## src/rtl/ps2_mouse_pkg.sv

```systemverilog
`default_nettype none
// ============================================================================
// ps2_mouse_pkg
// PS/2 mouse command/response bytes, error codes, FSM states, response kinds.
// Rev 1.0
// ============================================================================
package ps2_mouse_pkg;

    localparam logic [7:0] c_cmd_reset    = 8'hFF;
    localparam logic [7:0] c_cmd_enable   = 8'hF4;
    localparam logic [7:0] c_cmd_set_rate = 8'hF3;
    localparam logic [7:0] c_cmd_set_res  = 8'hE8;
    localparam logic [7:0] c_cmd_get_id   = 8'hF2;

    localparam logic [7:0] c_rsp_ack      = 8'hFA;
    localparam logic [7:0] c_rsp_resend   = 8'hFE;
    localparam logic [7:0] c_rsp_error    = 8'hFC;
    localparam logic [7:0] c_rsp_bat_ok   = 8'hAA;
    localparam logic [7:0] c_rsp_id_std   = 8'h00;
    localparam logic [7:0] c_rsp_id_wheel = 8'h03;

    localparam logic [2:0] c_err_none        = 3'd0;
    localparam logic [2:0] c_err_tx_timeout  = 3'd1;
    localparam logic [2:0] c_err_ack_timeout = 3'd2;
    localparam logic [2:0] c_err_self_test   = 3'd3;
    localparam logic [2:0] c_err_unexpected  = 3'd4;

    typedef enum logic [3:0] {
        ST_IDLE      = 4'd0,
        ST_SEND      = 4'd1,
        ST_WAIT_SENT = 4'd2,
        ST_WAIT_RESP = 4'd3,
        ST_WAIT_BAT  = 4'd4,
        ST_WAIT_ID   = 4'd5,
        ST_NEXT      = 4'd6,
        ST_DONE      = 4'd7,
        ST_ERROR     = 4'd8
    } state_t;

    typedef enum logic [2:0] {
        RES_NONE     = 3'd0,
        RES_ACK      = 3'd1,
        RES_RESEND   = 3'd2,
        RES_FC       = 3'd3,
        RES_AA       = 3'd4,
        RES_ID_STD   = 3'd5,
        RES_ID_WHEEL = 3'd6,
        RES_OTHER    = 3'd7
    } resp_t;

    function automatic resp_t classify(input logic [7:0] b);
        case (b)
            c_rsp_ack:      return RES_ACK;
            c_rsp_resend:   return RES_RESEND;
            c_rsp_error:    return RES_FC;
            c_rsp_bat_ok:   return RES_AA;
            c_rsp_id_std:   return RES_ID_STD;
            c_rsp_id_wheel: return RES_ID_WHEEL;
            default:        return RES_OTHER;
        endcase
    endfunction

endpackage
`default_nettype wire

```

## src/rtl/ps2_mouse_cmd_seq_if.sv

```systemverilog
`default_nettype none
// ============================================================================
// ps2_mouse_cmd_seq_if
// Command/response link between the sequencer and PS2_Controller.
// Rev 1.0
// ============================================================================
interface ps2_mouse_cmd_seq_if;
    logic [7:0] the_command;
    logic       send_command;
    logic       command_was_sent;
    logic       error_communication_timed_out;
    logic [7:0] received_data;
    logic       received_data_en;

    modport master (
        output the_command,
        output send_command,
        input  command_was_sent,
        input  error_communication_timed_out,
        input  received_data,
        input  received_data_en
    );

    modport slave (
        input  the_command,
        input  send_command,
        output command_was_sent,
        output error_communication_timed_out,
        output received_data,
        output received_data_en
    );
endinterface
`default_nettype wire

```

## src/rtl/ps2_cmd_xfer.sv

```systemverilog
`default_nettype none
// ============================================================================
// ps2_cmd_xfer
// Response watcher for one command transaction: saturating wait timer plus
// classification of each received byte.
// Rev 1.0
// ============================================================================
module ps2_cmd_xfer
    import ps2_mouse_pkg::*;
#(
    parameter int unsigned TIMER_W = 26
) (
    input  logic               clk,
    input  logic               rst_n,
    input  logic               restart,
    input  logic [TIMER_W-1:0] timeout,
    input  logic [7:0]         rx_data,
    input  logic               rx_en,
    output resp_t              result,
    output logic               expired
);

    logic [TIMER_W-1:0] r_timer;

    // Restarted on every state change so it measures time spent in the current wait
    always_ff @(posedge clk or negedge rst_n) begin
        if (!rst_n) begin
            r_timer <= '0;
        end else if (restart) begin
            r_timer <= '0;
        end else if (r_timer != {TIMER_W{1'b1}}) begin
            r_timer <= r_timer + 1'b1;
        end
    end

    assign expired = (r_timer == timeout);
    assign result  = rx_en ? classify(rx_data) : RES_NONE;

endmodule
`default_nettype wire

```

## src/rtl/ps2_mouse_cmd_seq.sv

```systemverilog
`default_nettype none
// ============================================================================
// ps2_mouse_cmd_seq
// Host-to-device PS/2 mouse init sequencer (reset, rate, resolution, enable).
// Optional IntelliMouse wheel detection: define PS2_INTELLIMOUSE_EN.
// Rev 1.0
// ============================================================================
module ps2_mouse_cmd_seq
    import ps2_mouse_pkg::*;
#(
    parameter logic [7:0]  SAMPLE_RATE = 8'd100,
    parameter logic [1:0]  RESOLUTION  = 2'd2,
    parameter int unsigned RETRY_MAX   = 3,
    parameter logic [25:0] ACK_TIMEOUT = 26'd5_000_000,
    parameter logic [25:0] BAT_TIMEOUT = 26'd50_000_000,
    parameter bit          AUTO_START  = 1'b1
) (
    input  logic                     CLOCK_50,
    input  logic                     reset_n,
    input  logic                     start,
    ps2_mouse_cmd_seq_if.master      ps2,
    output logic                     busy,
    output logic                     done,
    output logic                     error,
    output logic [2:0]               error_code,
    output logic                     stream_enable,
    output logic                     has_wheel
);

`ifdef PS2_INTELLIMOUSE_EN
    localparam logic [3:0] c_last_step = 4'd14;
`else
    localparam logic [3:0] c_last_step = 4'd5;
`endif

    state_t      r_state;
    state_t      w_state_next;
    logic        r_auto;
    logic [3:0]  r_step;
    logic [3:0]  r_retry;
    logic [7:0]  r_cmd;
    logic [2:0]  r_err;
    logic [7:0]  w_step_byte;
    logic        w_go;
    logic        w_launch;
    logic        w_retry;
    logic        w_fail;
    logic        w_exhausted;
    logic        w_abort;
    logic [2:0]  w_code;
    logic        w_send;
    logic        w_id_wheel_ok;
    logic        w_restart;
    logic [25:0] w_timeout;
    resp_t       w_result;
    logic        w_expired;

    assign w_go        = start | r_auto;
    assign w_launch    = (r_state == ST_IDLE || r_state == ST_DONE || r_state == ST_ERROR) && w_go;
    assign w_exhausted = (r_retry == RETRY_MAX[3:0]);
    assign w_abort     = w_fail | (w_retry & w_exhausted);
    assign w_restart   = (r_state != w_state_next);
    assign w_timeout   = (r_state == ST_WAIT_BAT) ? BAT_TIMEOUT : ACK_TIMEOUT;

    ps2_cmd_xfer #(
        .TIMER_W (26)
    ) u_xfer (
        .clk     (CLOCK_50),
        .rst_n   (reset_n),
        .restart (w_restart),
        .timeout (w_timeout),
        .rx_data (ps2.received_data),
        .rx_en   (ps2.received_data_en),
        .result  (w_result),
        .expired (w_expired)
    );

    always_comb begin
        w_step_byte = c_cmd_enable;
        case (r_step)
            4'd0:    w_step_byte = c_cmd_reset;
            4'd1:    w_step_byte = c_cmd_set_rate;
            4'd2:    w_step_byte = SAMPLE_RATE;
            4'd3:    w_step_byte = c_cmd_set_res;
            4'd4:    w_step_byte = {6'b0, RESOLUTION};
`ifdef PS2_INTELLIMOUSE_EN
            // Rate knock 200/100/80 unlocks the wheel ID on IntelliMouse devices
            4'd5:    w_step_byte = c_cmd_set_rate;
            4'd6:    w_step_byte = 8'hC8;
            4'd7:    w_step_byte = c_cmd_set_rate;
            4'd8:    w_step_byte = 8'h64;
            4'd9:    w_step_byte = c_cmd_set_rate;
            4'd10:   w_step_byte = 8'h50;
            4'd11:   w_step_byte = c_cmd_get_id;
            4'd12:   w_step_byte = c_cmd_set_rate;
            4'd13:   w_step_byte = SAMPLE_RATE;
`endif
            default: w_step_byte = c_cmd_enable;
        endcase
    end

`ifdef PS2_INTELLIMOUSE_EN
    assign w_id_wheel_ok = (w_result == RES_ID_WHEEL) && (r_cmd == c_cmd_get_id);
`else
    assign w_id_wheel_ok = 1'b0;
`endif

    always_ff @(posedge CLOCK_50 or negedge reset_n) begin
        if (!reset_n) begin
            r_state <= ST_IDLE;
        end else begin
            r_state <= w_state_next;
        end
    end

    always_comb begin
        w_state_next = r_state;
        w_retry      = 1'b0;
        w_fail       = 1'b0;
        w_code       = c_err_none;
        case (r_state)
            ST_IDLE, ST_DONE, ST_ERROR: begin
                if (w_go) w_state_next = ST_SEND;
            end
            ST_SEND: w_state_next = ST_WAIT_SENT;
            ST_WAIT_SENT: begin
                if (ps2.command_was_sent) begin
                    w_state_next = ST_WAIT_RESP;
                end else if (ps2.error_communication_timed_out) begin
                    w_retry = 1'b1;
                    w_code  = c_err_tx_timeout;
                end
            end
            ST_WAIT_RESP: begin
                case (w_result)
                    RES_NONE: begin
                        if (w_expired) begin
                            w_retry = 1'b1;
                            w_code  = c_err_ack_timeout;
                        end
                    end
                    RES_ACK: begin
                        if (r_cmd == c_cmd_reset)       w_state_next = ST_WAIT_BAT;
                        else if (r_cmd == c_cmd_get_id) w_state_next = ST_WAIT_ID;
                        else                            w_state_next = ST_NEXT;
                    end
                    RES_FC: begin
                        w_fail = 1'b1;
                        w_code = c_err_self_test;
                    end
                    default: begin
                        w_retry = 1'b1;
                        w_code  = c_err_unexpected;
                    end
                endcase
            end
            ST_WAIT_BAT: begin
                if (w_result == RES_AA) begin
                    w_state_next = ST_WAIT_ID;
                end else if (w_result != RES_NONE || w_expired) begin
                    w_fail = 1'b1;
                    w_code = c_err_self_test;
                end
            end
            ST_WAIT_ID: begin
                if (w_result == RES_ID_STD || w_id_wheel_ok) begin
                    w_state_next = ST_NEXT;
                end else if (w_result != RES_NONE) begin
                    w_fail = 1'b1;
                    w_code = c_err_unexpected;
                end else if (w_expired) begin
                    w_fail = 1'b1;
                    w_code = c_err_ack_timeout;
                end
            end
            ST_NEXT: w_state_next = (r_step == c_last_step) ? ST_DONE : ST_SEND;
            default: w_state_next = ST_IDLE;
        endcase
        if (w_abort)      w_state_next = ST_ERROR;
        else if (w_retry) w_state_next = ST_SEND;
    end

    always_comb begin
        w_send        = 1'b0;
        busy          = 1'b0;
        done          = 1'b0;
        error         = 1'b0;
        stream_enable = 1'b0;
        case (r_state)
            ST_IDLE: ;
            ST_WAIT_SENT: begin
                w_send = 1'b1;
                busy   = 1'b1;
            end
            ST_DONE: begin
                done          = 1'b1;
                stream_enable = 1'b1;
            end
            ST_ERROR: error = 1'b1;
            default:  busy  = 1'b1;
        endcase
    end

    always_ff @(posedge CLOCK_50 or negedge reset_n) begin
        if (!reset_n) begin
            r_auto  <= AUTO_START;
            r_cmd   <= 8'h00;
            r_step  <= 4'd0;
            r_retry <= 4'd0;
            r_err   <= c_err_none;
        end else begin
            r_auto <= 1'b0;
            if (w_launch) begin
                r_step  <= 4'd0;
                r_retry <= 4'd0;
                r_err   <= c_err_none;
            end else begin
                if (r_state == ST_SEND) r_cmd <= w_step_byte;
                if (r_state == ST_NEXT && r_step != c_last_step) r_step <= r_step + 1'b1;
                if (r_state == ST_WAIT_RESP && w_result == RES_ACK) begin
                    r_retry <= 4'd0;
                end else if (w_retry && !w_exhausted) begin
                    r_retry <= r_retry + 1'b1;
                end
                if (w_abort) r_err <= w_code;
            end
        end
    end

`ifdef PS2_INTELLIMOUSE_EN
    logic r_has_wheel;

    always_ff @(posedge CLOCK_50 or negedge reset_n) begin
        if (!reset_n) begin
            r_has_wheel <= 1'b0;
        end else if (w_launch) begin
            r_has_wheel <= 1'b0;
        end else if (r_state == ST_WAIT_ID && w_id_wheel_ok) begin
            r_has_wheel <= 1'b1;
        end
    end

    assign has_wheel = r_has_wheel;
`else
    assign has_wheel = 1'b0;
`endif

    assign error_code      = r_err;
    assign ps2.the_command  = r_cmd;
    assign ps2.send_command = w_send;

endmodule
`default_nettype wire

```

## src/flat_wrapper.sv

```systemverilog
// flat-port wrapper written by rule: the top's interface ports become plain ports
module ps2_mouse_cmd_seq_flat import ps2_mouse_pkg::*;
#(
    parameter logic [7:0]  SAMPLE_RATE = 8'd100,
    parameter logic [1:0]  RESOLUTION  = 2'd2,
    parameter int unsigned RETRY_MAX   = 3,
    parameter logic [25:0] ACK_TIMEOUT = 26'd5_000_000,
    parameter logic [25:0] BAT_TIMEOUT = 26'd50_000_000,
    parameter bit          AUTO_START  = 1'b1
)
  (CLOCK_50, reset_n, start, busy, done, error, error_code, stream_enable, has_wheel, ps2_the_command, ps2_send_command, ps2_command_was_sent, ps2_error_communication_timed_out, ps2_received_data, ps2_received_data_en);
  ps2_mouse_cmd_seq_if ps2_i ();
  input  logic CLOCK_50;
  input  logic reset_n;
  input  logic start;
  output logic busy;
  output logic done;
  output logic error;
  output logic [2:0] error_code;
  output logic stream_enable;
  output logic has_wheel;
  output wire logic [$bits(ps2_i.the_command)-1:0] ps2_the_command;
  output wire logic [$bits(ps2_i.send_command)-1:0] ps2_send_command;
  input wire logic [$bits(ps2_i.command_was_sent)-1:0] ps2_command_was_sent;
  input wire logic [$bits(ps2_i.error_communication_timed_out)-1:0] ps2_error_communication_timed_out;
  input wire logic [$bits(ps2_i.received_data)-1:0] ps2_received_data;
  input wire logic [$bits(ps2_i.received_data_en)-1:0] ps2_received_data_en;
  assign ps2_the_command = ps2_i.the_command;
  assign ps2_send_command = ps2_i.send_command;
  assign ps2_i.command_was_sent = ps2_command_was_sent;
  assign ps2_i.error_communication_timed_out = ps2_error_communication_timed_out;
  assign ps2_i.received_data = ps2_received_data;
  assign ps2_i.received_data_en = ps2_received_data_en;
  ps2_mouse_cmd_seq #(.SAMPLE_RATE(SAMPLE_RATE), .RESOLUTION(RESOLUTION), .RETRY_MAX(RETRY_MAX), .ACK_TIMEOUT(ACK_TIMEOUT), .BAT_TIMEOUT(BAT_TIMEOUT), .AUTO_START(AUTO_START)) u_core (.CLOCK_50(CLOCK_50), .reset_n(reset_n), .start(start), .ps2(ps2_i), .busy(busy), .done(done), .error(error), .error_code(error_code), .stream_enable(stream_enable), .has_wheel(has_wheel));
endmodule
```

## config.mk

```make
export PLATFORM = asap7
export DESIGN_NAME = ps2_mouse_cmd_seq_flat
export DESIGN_NICKNAME = d
export VERILOG_FILES = /design/src/rtl/ps2_mouse_pkg.sv /design/src/rtl/ps2_mouse_cmd_seq_if.sv /design/src/rtl/ps2_cmd_xfer.sv /design/src/rtl/ps2_mouse_cmd_seq.sv /design/src/flat_wrapper.sv
export SDC_FILE = /design/constraint.sdc
export NUM_CORES = 1
export LEC_CHECK = 0
export ABC_AREA = 1
export BUFFER_PORTS_ARGS = -buffer_cell BUFx2_ASAP7_75t_R
export CAP_MARGIN = 15
export CORE_MARGIN = 1
export CORE_UTILIZATION = 40
export CORNER = BC
export CTS_CLUSTER_DIAMETER = 40
export DETAILED_ROUTE_END_ITERATION = 16
export GPL_TIMING_DRIVEN = 0
export PLACE_DENSITY = 0.62
export SLEW_MARGIN = 10
export SYNTH_ARGS = -nofsm -noshare
export SYNTH_HDL_FRONTEND = slang
export SYNTH_HIERARCHICAL = 1
export SYNTH_MINIMUM_KEEP_SIZE = 0
export SYNTH_SLANG_ARGS = --single-unit
```

## constraint.sdc

```tcl
# times in ps, capacitances in fF
create_clock -name CLOCK_50 -period 360 [get_ports CLOCK_50]
set_input_delay 54 -clock CLOCK_50 [delete_from_list [all_inputs] [get_ports CLOCK_50]]
set_output_delay 54 -clock CLOCK_50 [all_outputs]
set_load 5 [all_outputs]
```

Yosys cells after proc, flatten, opt, wreduce, memory -nomap -nowiden

Cells that the tools add are included.

Register bits after elaboration: 50
Word-level logic and storage cells: 111

Add/sub/neg operators: 3
Equality and inequality tests: 29
Mux-type cells: 48
Bitwise logic cells: 4
Reduce and logical (&&, ||, !) cells: 20

Operators with widths:

| operator                | count |
|---|---|
| $mux W26                | 3 |
| $mux W4                 | 13 |
| $eq A8 B8 Y1 const B    | 6 |
| $pmux W8 S5             | 1 |
| $pmux W4 S7             | 1 |
| $add A26 B1 Y26 const B | 1 |
| $eq A26 B26 Y1          | 1 |
| $ne A26 B26 Y1 const B  | 1 |
| $eq A4 B3 Y1 const B    | 6 |
| $mux W3                 | 8 |
| $eq A4 B2 Y1 const B    | 5 |
| $pmux W3 S6             | 1 |
| $mux W1                 | 13 |
| $pmux W3 S4             | 1 |
| $pmux W3 S3             | 1 |
| $add A4 B1 Y4 const B   | 2 |
| $eq A4 B1 Y1 const B    | 2 |
| $eq A8 B2 Y1 const B    | 1 |
| $logic_not A4 Y1        | 2 |
| $logic_not A8 Y1        | 1 |
| $eq A3 B3 Y1 const B    | 2 |
| $mux W2                 | 3 |
| $reduce_bool A2 Y1      | 3 |
| $reduce_bool A3 Y1      | 2 |
| 17 further kinds        | 24 |

Logic depth before layout (Yosys ltp)

Gate-level depths: netlist (run 1).

Word-level depth: 12
Mapped depth: 23
Mapped depth without buffers: 22

Cells and area by module

The synthesis (run 1) kept the hierarchy.

By module, submodules not included:

| module            | times used | cells an instance | area an instance (µm²) | sequential area each (µm²) |
|---|---|---|---|---|
| ps2_cmd_xfer      | 1          | 254               | 33.971                 | 9.856 |
| ps2_mouse_cmd_seq | 1          | 254               | 31.318                 | 8.719 |

Least setup slack after synthesis (run 1)

No wires, ideal clock.

Kind: register to register
Start: register u_core.r_state[2]
End: register u_core.u_xfer.r_timer[14]
Library setup time: 6.4 ps
Arrival time: 406.4 ps
Required time: 353.6 ps
Slack: -52.8 ps
Cell stages (with the launch flop): 23
Path buffers: 2
Period minus slack after synthesis: 412.8 ps
Path through: DFFASRHQNx1 INVx4 NAND2x2 NOR2x2 INVx1 OAI22x1 NOR2x1 AND2x2 NAND3x1 NOR2x1 INVx1 AND3x1 OAI21x1 NOR2x1 NAND2x1 OAI21x1 NAND2x1 NAND3x1 BUFx2 NOR2x1 NAND3x2 BUFx12f OAI21x1

Cells in the longest elaborated chain, start to end: 11
Elaborated cells between the ends (all ways): 34
Those cells by class: eq/ne: 10; mux: 18; bitwise: 2; reduce/logical: 4

Ends and longest elaborated chain:

| item                                                  | line                                                                         | RTL |
|---|---|---|
| start: declaration                                    | ps2_mouse_cmd_seq.sv:36                                                      | `state_t r_state;` |
| start signal: assignment                              | ps2_mouse_cmd_seq.sv:112                                                     | `r_state <= w_state_next;` |
| $eq A4 B3 Y1 (*)                                      | ps2_mouse_cmd_seq.sv:63                                                      | `assign w_timeout = (r_state == ST_WAIT_BAT) ? BAT_TIMEOUT : ACK_TIMEOUT;` |
| $mux W26 (*)                                          | ps2_mouse_cmd_seq.sv:63                                                      |  |
| named net u_core.w_timeout[12]                        | ps2_mouse_cmd_seq.sv:54                                                      | `logic [25:0] w_timeout;` |
| $eq A26 B26 Y1 (*)                                    | ps2_cmd_xfer.sv:36                                                           | `assign expired = (r_timer == timeout);` |
| named net u_core.w_expired                            | ps2_mouse_cmd_seq.sv:56                                                      | `logic w_expired;` |
| $mux W1 / $logic_or A1 B1 Y1 (equally long branches)  | ps2_mouse_cmd_seq.sv:137, ps2_mouse_cmd_seq.sv:171, ps2_mouse_cmd_seq.sv:160 |  |
| $pmux W1 S2 (tied with other cells)                   | ps2_mouse_cmd_seq.sv:135                                                     | `case (w_result)` |
| $pmux W1 S2 (tied with other cells)                   | ps2_mouse_cmd_seq.sv:121                                                     | `case (r_state)` |
| $and A1 B1 Y1 / $pmux W1 S3 (equally long branches)   | ps2_mouse_cmd_seq.sv:61, ps2_mouse_cmd_seq.sv:121                            |  |
| $or A1 B1 Y1                                          | ps2_mouse_cmd_seq.sv:61                                                      | `assign w_abort = w_fail \| (w_retry & w_exhausted);` |
| $mux W4 (*)                                           | ps2_mouse_cmd_seq.sv:179                                                     | `if (w_abort) w_state_next = ST_ERROR;` |
| $ne A4 B4 Y1 (*)                                      | ps2_mouse_cmd_seq.sv:62                                                      | `assign w_restart = (r_state != w_state_next);` |
| named net u_core.w_restart                            | ps2_mouse_cmd_seq.sv:53                                                      | `logic w_restart;` |
| $mux W26 / $reduce_bool A2 Y1 (equally long branches) | -                                                                            |  |
| end signal: assignment                                | ps2_cmd_xfer.sv:32                                                           | `r_timer <= r_timer + 1'b1;` |
| end: declaration                                      | ps2_cmd_xfer.sv:23                                                           | `logic [TIMER_W-1:0] r_timer;` |

The timed path passes the listed nets; every way through them passes the cells marked *.
A chain may end at the register's enable or synchronous reset.

Worst setup path in the final report (run 1)

Start: register u_core.r_state[2]
End: register u_core.u_xfer.r_timer[7]

The elaborated chain is that of the path after synthesis.

==> flow_summary_export.csv, run 1 <==
group,metric,value,unit
outcome,status,"finished with violations",
outcome,violations,"setup timing",
timing,worstMarginPinSlew,171,ps
detailed_routing,dr.pass1.iters,4,
logic_synthesis,yosysUniqueCellTypes,45,
logic_synthesis,synth_seq_cells,49,
worst_setup_path,cp.required,400,ps
worst_setup_path,worstPathMaxFanout,5,
placed_design,io_buffers,29,
logic_synthesis,yosys_warnings,34,
finish,fin_area,77.7,um2
detailed_routing,wl_per_cell,1.62,um
pwr,comb_power_share,69.2,%
hold_path,hold_path_class,"input port to flip-flop",
logic_synthesis,synth_area_leader_cell,"DFFASRHQNx1",
finish,post-route-util,48.0,%
finish,diodes,0,
pwr,switchingPower,0.600,mW
clocking,clock-sinks,49,
die,io_pins,31,
worst_setup_path,start_kind,"flip-flop",
logic_synthesis,synth_fa_ha_area_share,0,%
clocking,cts_hold_buf,0,
die,die_height,14.8,um
timing,finalSetupViolations,26,
clocking,cts_max_path_buffers,2,
logic_synthesis,syn_avg_cell_area,0.129,um2
grt,grt_start_max_net_pins,50,
timing,relSlewSlack,46.6,%
pwr,intPower,0.577,mW
logic_synthesis,synth-async-reset-ratio,100,%
logic_synthesis,synth_comb_area_leader,"simple AND/OR/NAND/NOR gates",
detailed_routing,postRouteAntennaNets,0,
pwr,p_per_area,15200,mW/mm2
clocking,cts_buffers,5,
logic_synthesis,synth_ff_type,"DFFASRHQNx1",
grt,grt_pass1_wl,2010,um
detailed_routing,drt_iter0_markers,51,
logic_synthesis,synth_area_leaders,"DFFASRHQNx1, NOR2x1, NAND2x1",
logic_synthesis,synth-compound-area-share,17.2,%
timing,drv_slew,0,
die,coreArea,162,um2
timing,fmax,2480,MHz
clocking,root_buffer,"BUFx4",
detailed_routing,vias,4431,
die,rows,47,
logic_synthesis,ys_seq_area_share,28.5,%
clocking,cts_tree,"done",
logic_synthesis,netlist.area_leader.share,28.5,%
logic_synthesis,synth_area,65.3,um2
worst_setup_path,path_class,"flip-flop to flip-flop",
worst_setup_path,end_kind,"flip-flop",
finish,final_nets,660,
logic_synthesis,yosysMostFrequentCell,"INVx1",
pwr,p_seq_share,20.5,%
detailed_routing,wirelength,1200,um
worst_setup_path,worstPathCellList,"INVx4 > NAND2x2 > NOR2x2 > BUFx6f > XNOR2x2 > NOR2x1 > AND4x1 > NAND3x1 > NOR2x1 > INVx2 > AND3x4 > NOR2x2 > INVx2 > NAND2x2 > NOR2x2 > NAND3x1 > AOI21x1 > NAND3x1 > NOR2x2 > NAND3x2 > BUFx6f > BUFx12f > OAI21x1",
grt,grtUsageTotal,7.19,%
placed_design,dp_hpwl,932,um
detailed_routing,via_per_inst,5.99,
grt,overflow,0,
timing,skew,3.71,ps
pwr,total_power,1.18,mW
pwr,vdd_drop_max,4030,uV
worst_setup_path,critPathSlowestCell,"DFFASRHQNx1",
logic_synthesis,synth-xor-area-share,7.37,%
clocking,htree_levels,2,
logic_synthesis,synthSimpleGateAreaFrac,37.8,%
timing,fin_crit_sh,112,%
logic_synthesis,ys_top_cells_by_count,"INVx1, NOR2x1, NAND2x1",
placed_design,place_area,73.1,um2
grt,first_global_vias,4346,
logic_synthesis,syn_inst,508,
clocking,clk_latency,45,ps
worst_setup_path,crit_arrival,443,ps
timing,hold_viol,0,
timing,finalWorstSetupSlack,-42.9,ps
die,start_util,40.4,%
job,drv_cap,0,
clocking,path_clk_slew,21,ps
detailed_routing,drcViolationCount,0,
placed_design,globalplace.congestion,0.557,
finish,area_delta_synth_final,19.0,%
timing,setup_tns,-956,ps
worst_setup_path,critPathMaxStageDelay,61,ps
die,die_w,14.8,um
worst_setup_path,cp_common_cell,"NOR2x2",
pwr,swShare,50.9,%
pwr,p_leak,45.8,nW
timing,rsz0062_at_grt,"yes",
timing,fin_crit,403,ps
die,dieArea,218,um2
finish,drive_gt1_share,31.9,%
pwr,clock_power_share,10.3,%
cell families after synthesis:
family	after synthesis
AO/OA/AOI/OAI	95
XOR/XNOR	30
buffers and inverters	98
flip-flops	49
other	3
AND/OR/NAND/NOR	233
cell type report:
| type | count | area, um2 |
|---|---|---|
| plain buffers | 10 | 1.40 |
| clock buffers | 6 | 0.744 |
| clock inverters | 1 | 0.0729 |
| fillers | 855 | 84.1 |
| inverters | 85 | 4.14 |
| multi-input cells | 358 | 41.0 |
| flip-flops and latches | 49 | 18.6 |
| well taps | 94 | 2.74 |
| tie cells | 69 | 3.02 |
| repair buffers | 68 | 5.96 |
critical path, delay by kind of cell (launching register included):
family                    cells  cell delay (ps)
AOI/OAI and AO/OA             2               19
buffers and inverters         6               74
DFF                           1               61
xor gates and xnor gates      1               24
and+or+nand+nor              14              209
repair_timing:
action	CTS	global route
setup buffers	34	5
gates cloned	2	0
gates resized for setup	20	6
setup endpoints to repair	27	26
pin swaps	13	7
worst paths after layout:
| check | from | depth (start not counted) | slack, ps | to |
|---|---|---|---|---|
| max | u_core/r_state[2] | 23 | -43 | u_core/u_xfer/r_timer[7] |
| min | start | 3 | 38 | u_core/r_state[3] |
| max reg2reg | u_core/r_state[2] | 23 | -43 | u_core/u_xfer/r_timer[7] |
| min reg2reg | u_core/error_code[0] | 1 | 39 | u_core/error_code[0] |
| max in group asynchronous | reset_n | 1 | 257 | u_core/r_auto |
| min in group asynchronous | reset_n | 1 | 44 | u_core/u_xfer/r_timer[6] |
through the flow:
step	hold WS, ps	cells	setup WS, ps
floorplan	28.2	574	-41.3
global placement	38.8	697	-82.2
detailed placement	38.3	697	-83.0
CTS	37.2	740	-39.6
global route	37.5	740	-54.8
finish	38.5	740	-42.9
per-layer routing:
layer | GRT usage (%) | wire (um) | share of wire, %
M5 | 1.10 | 18 | 1.5
M6 | 0 | 0 | 0
M4 | 1.70 | 77 | 6.4
M7 | 0 | 0 | 0
M3 | 16.0 | 638 | 53
M2 | 15.8 | 466 | 39
sequential cells by signal, indices dropped and copies added (netlist names):
name                    count
u_core/r_step               4
u_core/ps2.the_command      7
u_core/r_auto               1
u_core/r_retry              4
u_core/u_xfer/r_timer      26
u_core/error_code           3
u_core/r_state              4
power by group through the flow:
stage / logic (mW) / registers, mW / clock network (mW)
floorplan: 0.622 / 0.244 / 0
finish: 0.814 / 0.241 / 0.122
global route: 0.849 / 0.245 / 0.131
global placement: 0.710 / 0.247 / 0
detailed placement: 0.714 / 0.249 / 0
CTS: 0.841 / 0.240 / 0.126
cell usage in the layout (no fill, tap or decap), types with 10 or more instances in the layout:
master / n
INVx1: 71
NOR2x1: 67
NAND2x1: 59
TIEHIx1: 54
DFFASRHQNx1: 49
OAI21x1: 37
BUFx2: 33
BUFx3: 32
XOR2x2: 21
AOI21x1: 20
NAND2x2: 19
AND2x2: 18
NOR2x2: 17
NAND3x1: 15
TIELOx1: 15
AO21x1: 10
No activity file was read; power rests on OpenSTA's default activity.
==> run 2: changes to the inputs <==
--- a/config.mk
+++ b/config.mk
@@ -15,6 +15,7 @@
 export DETAILED_ROUTE_END_ITERATION = 16
 export GPL_TIMING_DRIVEN = 0
 export PLACE_DENSITY = 0.62
+export RECOVER_POWER = 100
 export SLEW_MARGIN = 10
 export SYNTH_ARGS = -nofsm -noshare
 export SYNTH_HDL_FRONTEND = slang
==> run 2 against run 1 <==
The flow still finishes with violations (setup timing). Final cell count stayed put. Wire length unchanged. Die area stayed put. Hold slack improved by 0.36 ps. Critical path type unchanged. Largest power group unchanged. Highest routed layer unchanged.
==> flow_summary_export.csv, run 2 (synthesis results as in run 1) <==
group,metric,value,unit
pwr,p_leak,45.6,nW
detailed_routing,wl_per_cell,1.62,um
grt,grt_start_max_net_pins,50,
die,rows,47,
outcome,violations,"setup timing",
detailed_routing,vias,4420,
grt,grtUsageTotal,7.19,%
clocking,cts_tree,"done",
placed_design,globalplace.congestion,0.557,
clocking,htree_levels,2,
finish,max_flop_register,"u_core/u_xfer/r_timer",
job,drv_cap,0,
worst_setup_path,cp_num_buf_inv,6,
worst_setup_path,critPathSlowestCell,"DFFASRHQNx1",
clocking,cts_max_path_buffers,2,
finish,diodes,0,
grt,first_global_vias,4346,
hold_path,hold_path_class,"input port to flip-flop",
detailed_routing,dr.pass1.iters,4,
worst_setup_path,crit_cells,23,
detailed_routing,via_per_inst,5.97,
worst_setup_path,start_kind,"flip-flop",
timing,relSlewSlack,46.6,%
die,start_util,40.4,%
detailed_routing,top_layer_used,"M5",
placed_design,io_buffers,29,
timing,fin_crit,403,ps
timing,finalSetupViolations,26,
grt,overflow,0,
die,die_w,14.8,um
clocking,path_clk_slew,21,ps
detailed_routing,wl_m4,76,um
worst_setup_path,end_kind,"flip-flop",
worst_setup_path,path_class,"flip-flop to flip-flop",
timing,fin_crit_sh,112,%
grt,grt_pass1_wl,2010,um
detailed_routing,drt_iter0_markers,51,
finish,final_nets,660,
worst_setup_path,worstPathMaxFanout,5,
finish,final_cell_mix,"INVx1, NOR2x1, NAND2x1",
detailed_routing,dr_wl_m3,637,um
finish,drive_gt1_share,31.6,%
clocking,clock-sinks,49,
die,io_pins,31,
detailed_routing,drcViolationCount,0,
clocking,root_buffer,"BUFx4",
worst_setup_path,cpLargestDelayFamily,"simple AND/OR/NAND/NOR gates",
placed_design,place_area,73.1,um2
die,coreArea,162,um2
placed_design,dp_slack,-83.0,ps
timing,rsz0062_at_grt,"yes",
timing,fmax,2480,MHz
finish,final_common_cell,"INVx1",
worst_setup_path,crit_arrival,443,ps
finish,largest_reg_flops,26,
worst_setup_path,worstPathCellList,"INVx4 > NAND2x2 > NOR2x2 > BUFx6f > XNOR2x2 > NOR2x1 > AND4x1 > NAND3x1 > NOR2x1 > INVx2 > AND3x4 > NOR2x2 > INVx2 > NAND2x2 > NOR2x2 > NAND3x1 > AOI21x1 > NAND3x1 > NOR2x2 > NAND3x2 > BUFx6f > BUFx12f > OAI21x1",
timing,hold_viol,0,
detailed_routing,wirelength_m2,468,um
detailed_routing,postRouteAntennaNets,0,
hold_path,hold_depth,3,
die,dieArea,218,um2
finish,fin_area,77.6,um2
timing,finalWorstSetupSlack,-42.9,ps
placed_design,dp_hpwl,932,um
clocking,cts_hold_buf,0,
die,die_height,14.8,um
clocking,cts_buffers,5,
worst_setup_path,critPathMaxStageDelay,61,ps
finish,area_delta_synth_final,18.8,%
worst_setup_path,r2r_cells,23,
clocking,clk_latency,45,ps
worst_setup_path,cp.required,400,ps
pwr,p_per_area,15100,mW/mm2
pwr,vdd_drop_max,4030,uV
worst_setup_path,cp_common_cell,"NOR2x2",
timing,drv_slew,0,
detailed_routing,wirelength,1200,um
timing,worstMarginPinSlew,171,ps
outcome,status,"finished with violations",
timing,skew,3.71,ps
==> run 2: cell types whose count changed in the layout (fill, tap and decap cells not counted) <==
cell	change
NAND2x2	-1
INVx1	+1
NAND2x1	+1
INVx4	-1
==> run 2: path summary, 6_finish.rpt <==
kind / from / to / slack (ps)
hold / removal: start / u_core/r_state[3] / 39
max in group asynchronous: reset_n / u_core/r_auto / 257
setup reg to reg: u_core/r_state[2] / u_core/u_xfer/r_timer[7] / -43
setup / recovery: u_core/r_state[2] / u_core/u_xfer/r_timer[7] / -43
min in group asynchronous: reset_n / u_core/u_xfer/r_timer[6] / 44
hold reg to reg: u_core/error_code[0] / u_core/error_code[0] / 39
==> run 2: per-stage QoR <==
stage | util, % | TNS, ps | cells | hold slack [ps] | power, mW
after floorplan | - | -998 | 574 | 28.2 | 0.866
after global placement | 45.2 | -2009 | 697 | 38.8 | 0.958
after detailed placement | 45.2 | -2007 | 697 | 38.3 | 0.963
after CTS | 48.2 | -925 | 740 | 37.2 | 1.21
after global routing | 48.0 | -1270 | 740 | 37.5 | 1.22
final | 48.0 | -957 | 740 | 38.8 | 1.17
==> run 2: worst reg2reg max path: cells and delay by family, from the launching register on <==
family          cells  stage delay [ps]
compound gates      2               22
flops               1               61
buf+inv             6               78
simple gates       14              213
xor+xnor            1               25
==> run 2: area by class of cell <==
class / count / area [um2]
sequential: 49 / 18.6
multi-input combinational: 358 / 41.0
tie: 69 / 3.02
tap: 94 / 2.74
timing repair buffer: 68 / 5.96
fill: 858 / 84.2
clock inverter: 1 / 0.0729
buffer: 10 / 1.40
clock buffer: 6 / 0.744
inverter: 85 / 4.10
==> run 2: what timing repair did <==
action | 4_1_cts | 5_1_grt
endpoints found under the setup margin | 27 | 26
cloned | 2 | 0
endpoints found under the hold margin | 0 | 0
pin swaps | 13 | 7
gates resized for setup | 20 | 6
setup buffers | 34 | 5
==> run 2: routing by layer <==
layer	up-vias	track usage [%]
M1	1810	-
M6	0	0
M2	2456	15.8
M7	-	0
M5	0	1.10
M4	19	1.70
M3	135	16.0
==> run 2: where the power goes <==
group | switching, mW | internal [mW]
Combinational | 0.485 | 0.326
Clock | 0.0678 | 0.0538
Sequential | 0.0448 | 0.197
==> run 3: changes to the inputs <==
--- a/config.mk
+++ b/config.mk
@@ -5,7 +5,6 @@
 export SDC_FILE = /design/constraint.sdc
 export NUM_CORES = 1
 export LEC_CHECK = 0
-export ABC_AREA = 1
 export BUFFER_PORTS_ARGS = -buffer_cell BUFx2_ASAP7_75t_R
 export CAP_MARGIN = 15
 export CORE_MARGIN = 1
==> run 3 against run 2 <==
Largest cell class unchanged. Global-route usage about the same. Largest power group unchanged. Utilization increased by 1.7 points. Sequential power shrank 9.5%. Clock power grew 7%. Critical endpoint is now u_core/u_xfer/r_timer[3]. Flip-flop and latch count unchanged. Via count decreased by 7.9%. The run still ends with setup timing unresolved.
==> flow_summary_export.csv, run 3 <==
group,metric,value,unit
finish,largest_reg_flops,26,
detailed_routing,wl_per_cell,1.69,um
worst_setup_path,worstReg2RegStart,"u_core/r_state[1]",
timing,setup_tns,-2955,ps
logic_synthesis,synth_seq_cells,49,
worst_setup_path,crit_arrival,529,ps
die,start_util,40.5,%
logic_synthesis,syn_avg_cell_area,0.132,um2
clocking,cts_buffers,5,
timing,finalWorstSetupSlack,-128,ps
logic_synthesis,syn_inst,395,
worst_setup_path,reg2reg_to,"u_core/u_xfer/r_timer[3]",
timing,fin_crit_sh,136,%
finish,final_cell_mix,"TIEHIx1, DFFASRHQNx1, BUFx2",
die,dieArea,181,um2
worst_setup_path,worstPathMaxFanout,5,
outcome,violations,"setup timing",
logic_synthesis,synth_fa_ha_area_share,0,%
outcome,status,"finished with violations",
logic_synthesis,synth-async-reset-ratio,100,%
finish,area_delta_synth_final,22.7,%
clocking,htree_levels,2,
pwr,vdd_drop_max,4180,uV
finish,max_flop_register,"u_core/u_xfer/r_timer",
clocking,root_buffer,"BUFx4",
placed_design,dp_hpwl,760,um
logic_synthesis,yosysMostFrequentCell,"DFFASRHQNx1",
logic_synthesis,yosys_warnings,34,
logic_synthesis,synth_area_leader_cell,"DFFASRHQNx1",
die,die_w,13.4,um
logic_synthesis,ys_top_cells_by_count,"DFFASRHQNx1, INVx1, AND3x1, AO21x1, OR3x1",
clocking,cts_hold_buf,0,
die,rows,42,
detailed_routing,wirelength,1030,um
grt,use_m3,15.1,%
logic_synthesis,synth_area_leaders,"DFFASRHQNx1, XNOR2x2, OR4x1",
detailed_routing,postRouteAntennaNets,0,
logic_synthesis,synth-xor-area-share,9.56,%
worst_setup_path,r2r_cells,22,
grt,first_global_vias,3673,
pwr,total_power,1.03,mW
grt,overflow,0,
logic_synthesis,ys_seq_area_share,35.5,%
finish,drive_gt1_share,34.9,%
placed_design,globalplace.congestion,0.524,
clocking,clk_latency,46,ps
logic_synthesis,synth_comb_area_leader,"simple AND/OR/NAND/NOR gates",
detailed_routing,drt_iter0_markers,55,
hold_path,hold_path_class,"input port to async pin",
die,coreArea,129,um2
grt,grt_pass1_wl,1700,um
timing,skew,3.99,ps
job,drv_cap,0,
timing,fin_crit,488,ps
detailed_routing,vias,4069,
finish,diodes,0,
timing,relSlewSlack,49.0,%
finish,final_nets,540,
timing,drv_slew,0,
detailed_routing,dr.pass1.iters,4,
worst_setup_path,path_class,"flip-flop to flip-flop",
grt,gr-usage-m2,16.0,%
clocking,cts_max_path_buffers,2,
worst_setup_path,regToRegSetupSlack,-128,ps
grt,grt_start_max_net_pins,50,
die,die_height,13.4,um
logic_synthesis,synthSimpleGateAreaFrac,29.8,%
placed_design,io_buffers,28,
pwr,p_per_area,16100,mW/mm2
logic_synthesis,synth-compound-area-share,17.2,%
worst_setup_path,start_kind,"flip-flop",
grt,busiest_layer,"M2",
timing,fmax,2050,MHz
detailed_routing,drcViolationCount,0,
timing,finalSetupViolations,29,
timing,rsz0062_at_grt,"yes",
pwr,p_leak,37.1,nW
worst_setup_path,cp.required,400,ps
clocking,cts_tree,"done",
clocking,clock-sinks,49,
timing,hold_viol,0,
detailed_routing,via_per_inst,6.66,
logic_synthesis,synth_area,52.3,um2
grt,use_m4,2.40,%
die,io_pins,31,
logic_synthesis,netlist.area_leader.share,35.5,%
logic_synthesis,synth_ff_type,"DFFASRHQNx1",
grt,grtUsageTotal,7.20,%
worst_setup_path,end_kind,"flip-flop",
timing,worstMarginPinSlew,163,ps
clocking,path_clk_slew,23,ps
logic_synthesis,yosysUniqueCellTypes,38,
finish,final_common_cell,"TIEHIx1",
==> run 3: changes by cell type after synthesis, sizes merged, moves of 16 or more <==
cell   delta
NOR2     -67
NAND2    -63
INV      -38
OAI21    -29
OR3      +22
NAND3    -16
==> run 3: per-layer routing <==
layer	wire [um]	up-vias	part of all wire, %
M6	0	0	0
M1	-	1560	-
M5	20	0	1.9
M3	536	211	52
M7	0	-	0
M2	397	2264	38
M4	79	34	7.6
==> run 3: worst max-delay path: stages, from the launching register on <==
cell and delay [ps]:
DFFASRHQNx1 45, BUFx6f 16, NAND2x2 10, NOR2x2 10, AND2x4 17, INVx4 6, XNOR2x2 24, OR4x1 22
OR5x1 28, OR4x1 26, NOR2x1 14, OR2x2 18, AO21x1 16, AO21x1 17, NAND2x1 11, OA211x2 32
XNOR2x1 16, OR3x1 26, OR2x2 21, OR4x2 41, OA21x2 24, AO21x1 15, OA211x2 24
==> run 3: logic make-up after synthesis <==
logic type,count (synthesis)
simple gates,162
other cells,3
xor+xnor,31
compound gates,80
buf+inv,70
flops,49
==> run 3: repair_timing <==
| item | in CTS | in global routing |
|---|---|---|
| resized for setup | 5 | 8 |
| gates cloned | 0 | 1 |
| setup buffers | 20 | 9 |
| pin swaps | 24 | 18 |
| endpoints found under the setup margin | 35 | 32 |
==> run 3: how the worst max path moves through the flow <==
stage	startpoint	to	slack (ps)	cells past startpoint
after floorplan	u_core/r_state[1]	u_core/u_xfer/r_timer[3]	-135	22
after global placement	u_core/r_state[0]	u_core/u_xfer/r_timer[3]	-169	20
after detailed placement	u_core/r_state[0]	u_core/u_xfer/r_timer[3]	-169	20
after CTS	u_core/r_state[1]	u_core/u_xfer/r_timer[3]	-133	22
after global routing	u_core/r_state[1]	u_core/u_xfer/r_timer[3]	-141	23
final	u_core/r_state[1]	u_core/u_xfer/r_timer[3]	-128	22
==> run 3: power by group <==
group          leakage, nW  internal (mW)  switching [mW]
clock                0.752         0.0565          0.0741
combinational         31.2          0.321           0.361
sequential            5.19          0.190          0.0279
==> run 3: area by class of cell <==
| type | instances | area (um2) |
|---|---|---|
| plain buffers | 22 | 2.01 |
| clock buffers | 6 | 0.744 |
| clock inverters | 2 | 0.394 |
| fillers | 694 | 65.0 |
| inverters | 47 | 2.20 |
| multi-input cells | 273 | 29.9 |
| flip-flops and latches | 49 | 18.6 |
| well taps | 84 | 2.45 |
| tie cells | 70 | 3.06 |
| repair buffers | 58 | 4.80 |
==> run 3: metrics by stage <==
stage	std cells	hold WS, ps	instance area (um2)	setup slack [ps]	utilization, %
after CTS	601	40.9	63.1	-133	48.9
after floorplan	462	28.2	55.7	-135	-
after global routing	611	40.5	64.2	-141	49.7
final	611	37.8	64.2	-128	49.7
after global placement	574	42.0	60.2	-169	46.6
after detailed placement	574	43.0	60.2	-169	46.6
